`src/rtl/xor_fold_encoder.sv`:
```
// xor_fold_encoder: packs 56-bit payloads into 64-bit frames with a chained XOR-fold check byte
module xor_fold_encoder #(
  parameter bit         CHAIN_EN = 1'b1,
  parameter logic [7:0] SEED     = 8'h00
) (
  input  logic        clk,
  input  logic        reset,
  input  logic        in_valid,
  output logic        in_ready,
  input  logic [55:0] in_data,
  input  logic        in_last,
  output logic        out_valid,
  input  logic        out_ready,
  output logic [63:0] out_data,
  output logic        out_last,
  output logic [15:0] frame_count,
  output logic        busy
);
  logic [64:0] mem_q [2];
  logic [64:0] mem_d [2];
  logic        rd_q, rd_d, wr_q, wr_d;
  logic [1:0]  count_q, count_d;
  logic [7:0]  chain_q, chain_d, fold, check;
  logic        in_ready_q, in_ready_d;
  logic [15:0] frame_count_q, frame_count_d;
  logic        push, pop;
  logic [64:0] head;
  always_comb begin
    fold = in_data[55:48] ^ in_data[47:40] ^ in_data[39:32] ^ in_data[31:24] ^
           in_data[23:16] ^ in_data[15:8] ^ in_data[7:0];
    check = fold ^ (CHAIN_EN ? chain_q : 8'h00);
    push = in_valid && in_ready_q;
    pop = out_valid && out_ready;
    mem_d = mem_q;
    if (push) mem_d[wr_q] = {in_data, check, in_last};
    rd_d = rd_q ^ pop;
    wr_d = wr_q ^ push;
    count_d = count_q + {1'b0, push} - {1'b0, pop};
    in_ready_d = count_d < 2'd2;
    chain_d = push ? (in_last ? SEED : check) : chain_q;
    frame_count_d = pop ? frame_count_q + 16'd1 : frame_count_q;
  end
  always_ff @(posedge clk) begin
    mem_q <= mem_d;
    if (reset) begin
      rd_q <= 1'b0;
      wr_q <= 1'b0;
      count_q <= 2'd0;
      in_ready_q <= 1'b0;
      chain_q <= SEED;
      frame_count_q <= 16'd0;
    end else begin
      rd_q <= rd_d;
      wr_q <= wr_d;
      count_q <= count_d;
      in_ready_q <= in_ready_d;
      chain_q <= chain_d;
      frame_count_q <= frame_count_d;
    end
  end
  always_comb begin
    head = mem_q[rd_q];
    out_valid = count_q != 2'd0;
    out_data = out_valid ? head[64:1] : 64'd0;
    out_last = out_valid && head[0];
    busy = out_valid;
    in_ready = in_ready_q;
    frame_count = frame_count_q;
  end
endmodule

```
`config.mk`:
```
export PLATFORM = asap7
export DESIGN_NAME = xor_fold_encoder
export DESIGN_NICKNAME = d
export VERILOG_FILES = /design/src/rtl/xor_fold_encoder.sv
export SDC_FILE = /design/constraint.sdc
export NUM_CORES = 1
export LEC_CHECK = 0
export BUFFER_PORTS_ARGS = -buffer_cell BUFx4_ASAP7_75t_R
export CAP_MARGIN = 30
export CORE_MARGIN = 2.5
export CORE_UTILIZATION = 52
export CORNER = TC
export DETAILED_ROUTE_END_ITERATION = 7
export GPL_TIMING_DRIVEN = 0
export HOLD_SLACK_MARGIN = 12.0
export PLACE_DENSITY = 0.86
export SYNTH_ARGS = -nofsm -noshare
export SYNTH_HDL_FRONTEND = slang
export SYNTH_SLANG_ARGS = --single-unit
```
`constraint.sdc`:
```
# times in ps, capacitances in fF
create_clock -name clk -period 220 [get_ports clk]
set_input_delay 33 -clock clk [delete_from_list [all_inputs] [get_ports clk]]
set_output_delay 33 -clock clk [all_outputs]
set_load 5 [all_outputs]
```
Word level (Yosys, flattened, before mapping)
Cells that the tools add are included.

cells by class
  shifts and indexed selects = 0
  $add $sub $neg = 3
  magnitude comparators = 4
  equal/unequal tests = 0
  mux-type cells = 8
  bitwise operators = 11
  div/mod/pow operators = 0
  reduce and logical (&&, ||, !) cells = 5
  multiply operators = 0

operator list
  cell                   number
  $mux 65                4
  $bwmux 130             1
  $demux 65 s1           1
  $mux 64                1
  $xor 8x8->8            7
  $add 16x1->16 const B  1
  $mux 8                 1
  $ge 2x2->1 const B     2
  $logic_and 1x1->1      4
  $not 1->2              2
  $add 2x1->2            1
  $lt 2x1->1 const B     1
  $lt 2x2->1 const B     1
  $reduce_bool 2->1      1
  $sub 2x1->2            1
  $xor 1x1->1            2

storage, ports and cells
  RAM bits = 0
  ROM bits = 0
  latch bits = 0
  register bits = 159
  memories = 0
  word-level logic and storage cells = 39
  input port bits = 61

Logic depth before layout (Yosys ltp)
  depth in word-level cells = 8
  gate-level depth with buffers = 7

Worst setup path after synthesis
Ideal clock, no wire load.

  path type = reg-to-reg
  start point = reg frame_count_q[2] (netlist: frame_count[2])
  end point = reg frame_count_q[15] (netlist: frame_count[15])
  path buffers = 1
  slack = -29.8 ps
  required time = 199.1 ps
  cell stages (with the launch flop) = 6
  arrival = 228.9 ps
  clock period less this slack = 249.8 ps
  cells stage by stage = DFFHQNx1 OR3x1 OR4x2 BUFx6f OR5x1 OAI21x1

between the ends
  cells in the longest elaborated chain, start to end = 1

RTL lines
  item                    RTL line  RTL
  start, declared         25        logic [15:0] frame_count_q, frame_count_d;
  start signal, assigned  58        frame_count_q <= frame_count_d;
  $add 16x1->16           41        frame_count_d = pop ? frame_count_q + 16'd1 : frame_count_q;

No other way between the ends.
A chain may end at the register's enable or synchronous reset.

Final worst setup path
  start point = reg count_q[0]
  end point = out out_data[17]

between the ends
  cells in the longest elaborated chain, start to end = 2

RTL lines
  item                    RTL line  RTL
  start, declared         22        logic [1:0] count_q, count_d;
  start signal, assigned  55        count_q <= count_d;
  $reduce_bool 2->1       63        out_valid = count_q != 2'd0;
  $mux 64                 64        out_data = out_valid ? head[64:1] : 64'd0;
  end, declared           14        output logic [63:0] out_data,

No other way between the ends.

==> metrics <==
status=finished, violations left; failing checks=setup timing; vias in the first global route=9098; pre-CTS worst setup slack=-38.4 ps; DR DRC count=0; global routing usage on M2=0.217; worst skew pair latency=90 ps; row count=53; HPWL Detailed=2.20 mm; Routed Antenna Nets=0; first-pass GRT wire length=5.28 mm; final period utilization=1.52; Die Ht=19.6 um; asr flop ratio synth=0; worst-case hold path end point=mem_q[116]; Crit path arrival time=301 ps; width of the die=19.6 um; CP Launch Point=count_q[0]; Root Driver=BUFx4; io pins=145; CTS tree=done; IO buf count=142; Worst setup EP type=output pin; most numerous cell in the Yosys netlist=DFFHQNx1; critical path data required time=187 ps; dpl cells=1103; top cell type's share of synthesized area=0.415; sequential share of the synthesized area=0.415; CP Class=reg -> out; max_slew headroom=0.786; Final min period=334 ps; final worst slack=-114 ps; vias=10500; PD cells=19600 nW/um2; GRT Total Usage=0.109; Min-Delay Startpoint=in_data[42]; Synth Area per Inst=0.131 um2; nets=1281; Max Cap Viol=0; Via-to-Cell Ratio=7.86; GRT overflow=0; post-synthesis cell count=855; fin cells=1338; routed wire length=4.16 mm; Slew @ Worst Pin=68.6 ps; Crit Path Max Fanout=10; Fin. Hold Viols=0; DR pass1 iterations=4; HP Class=in -> reg; GR M3 Demand/Resource=0.224; f_max=2990 MHz; # diodes=0; TNS Setup=-9708 ps; Final Max Slew Viols=0; synth top area cells=DFFHQNx1, NAND2x1, XNOR2x2, OA211x2, OA21x2; final setup fails=222; H-tree Lvls=4; R2R Setup Slk=-52 ps; Core ar.=209 um2; Hold Path Stages=4; CTS Buffer Depth=2; largest net degree at the start of global routing=17; GRT Max-Usage Layer=M3; Worst R2R Path Depth=8; worst clock skew=10.4 ps; CTS Buf Count=17; worst vdd ir=6.77 mV; area leader, netlist=DFFHQNx1; DR iter-0 viols=231; M4 GRT Util=0.0491; average routed wire per standard cell=3.11 um; RR Endpoint=frame_count[7]; Mapped Nets=916; Hold Slack=12.8 ps; Initial Utilization=0.535; RSZ-0062 raised after global routing=true; R2R Path Start=count_q[0]; ys flop type=DFFHQNx1; Netlist Area Pre-Place=112 um2; Pleak=179 nW; Die Footprint=386 um2; RD Place Congestion=0.579; final core utilization=0.792; Synth top cells by count=DFFHQNx1, NAND2x1, INVx1; P&R area growth vs syn=48.0%; # clock sinks=159; share of layout cells above drive strength 1=0.605; count of cell types in the netlist=32; synthesized flop and latch total=159; Ys Warns=1; register clock-pin slew on the reported worst setup and hold paths=17 ps; Worst setup SP type=flop
registers in the layout, summed over array words and instances, names as in the netlist:
| register | flops |
|---|---|
| frame_count | 16 |
| wr_q | 1 |
| in_ready | 1 |
| mem_q | 130 |
| rd_q | 1 |
| chain_q | 8 |
| count_q | 2 |
final cells by class:
class,instances,area [um2]
fillers,630,43.5
flip-flops and latches,159,46.4
clock buffers,29,5.07
well taps,106,3.09
plain buffers,65,9.29
clock inverters,2,0.146
repair buffers,348,36.5
multi-input cells,529,60.1
inverters,100,4.64
cells in the final DEF, fill, tap and decap left out, drive strengths merged:
cell type / synthesis / final
BUF: 68 / 442
DFFHQN: 159 / 159
NAND2: 141 / 141
INV: 100 / 102
OA21: 75 / 75
OA211: 68 / 68
AO21: 66 / 66
XNOR2: 58 / 58
AND4: 57 / 57
OR3: 11 / 11
AND3: 9 / 9
AO32: 8 / 8
OR4: 6 / 6
AND5: 5 / 6
NOR2: 5 / 5
OAI21: 4 / 4
AND2: 4 / 4
OR2: 3 / 3
AOI21: 2 / 2
OR5: 2 / 2
AOI211: 1 / 1
AO31: 1 / 1
XOR2: 1 / 1
NOR3: 1 / 1
report_power, final:
part | switching, W | internal, W
sequential | 0.000144 | 0.00117
combinational | 0.000519 | 0.000609
clock | 0.000330 | 0.000465
total | 0.000992 | 0.00224
timing repair:
action | in CTS | in global routing
gates resized for setup | 250 | 129
endpoints found under the hold margin | 120 | 17
endpoints found under the setup margin | 181 | 220
pin swaps | 21 | 12
setup buffers | 36 | 23
hold buffers | 119 | 16
cloned | 10 | 8
routing by layer:
| metal | wire length (um) | part of all wire | vias to the layer above |
|---|---|---|---|
| M1 | - | - | 3620 |
| M2 | 1170 | 0.28 | 5515 |
| M3 | 2050 | 0.49 | 1169 |
| M4 | 661 | 0.16 | 211 |
| M5 | 273 | 0.066 | 4 |
| M6 | 0 | 0 | 0 |
| M7 | 0 | 0 | - |
stage by stage:
step / power [W] / instance area (um2)
6_report: 0.00323 / 165
5_1_grt: 0.00328 / 165
4_1_cts: 0.00309 / 157
3_5_place_dp: 0.00217 / 130
3_3_place_gp: 0.00216 / 130
2_1_floorplan: 0.00196 / 112
cell families (layout without fill, tap and decap cells):
family | Yosys count | after routing | share of synthesized area
AOI/OAI and AO/OA | 225 | 225 | 0.210
xor gates and xnor gates | 59 | 59 | 0.0848
buffers and inverters | 168 | 544 | 0.0858
DFF | 159 | 159 | 0.415
and+or+nand+nor | 244 | 245 | 0.204
worst max-delay path by stage:
stage          cells after the start               to  slack, ps
6_report                           6     out_data[17]       -114
5_1_grt                            6     out_data[17]       -119
4_1_cts                            6      out_data[7]       -100
3_5_place_dp                       5  frame_count[15]        -38
3_3_place_gp                       5  frame_count[15]        -38
2_1_floorplan                      5  frame_count[15]        -30
critical path, stage by stage (launching register included):
cell      delay, ps
DFFHQNx1         61
AND2x4           27
INVx5            11
BUFx12f          21
BUFx12f          22
OA211x2          38
BUFx6f           22
(Power assumes the default switching activity.)
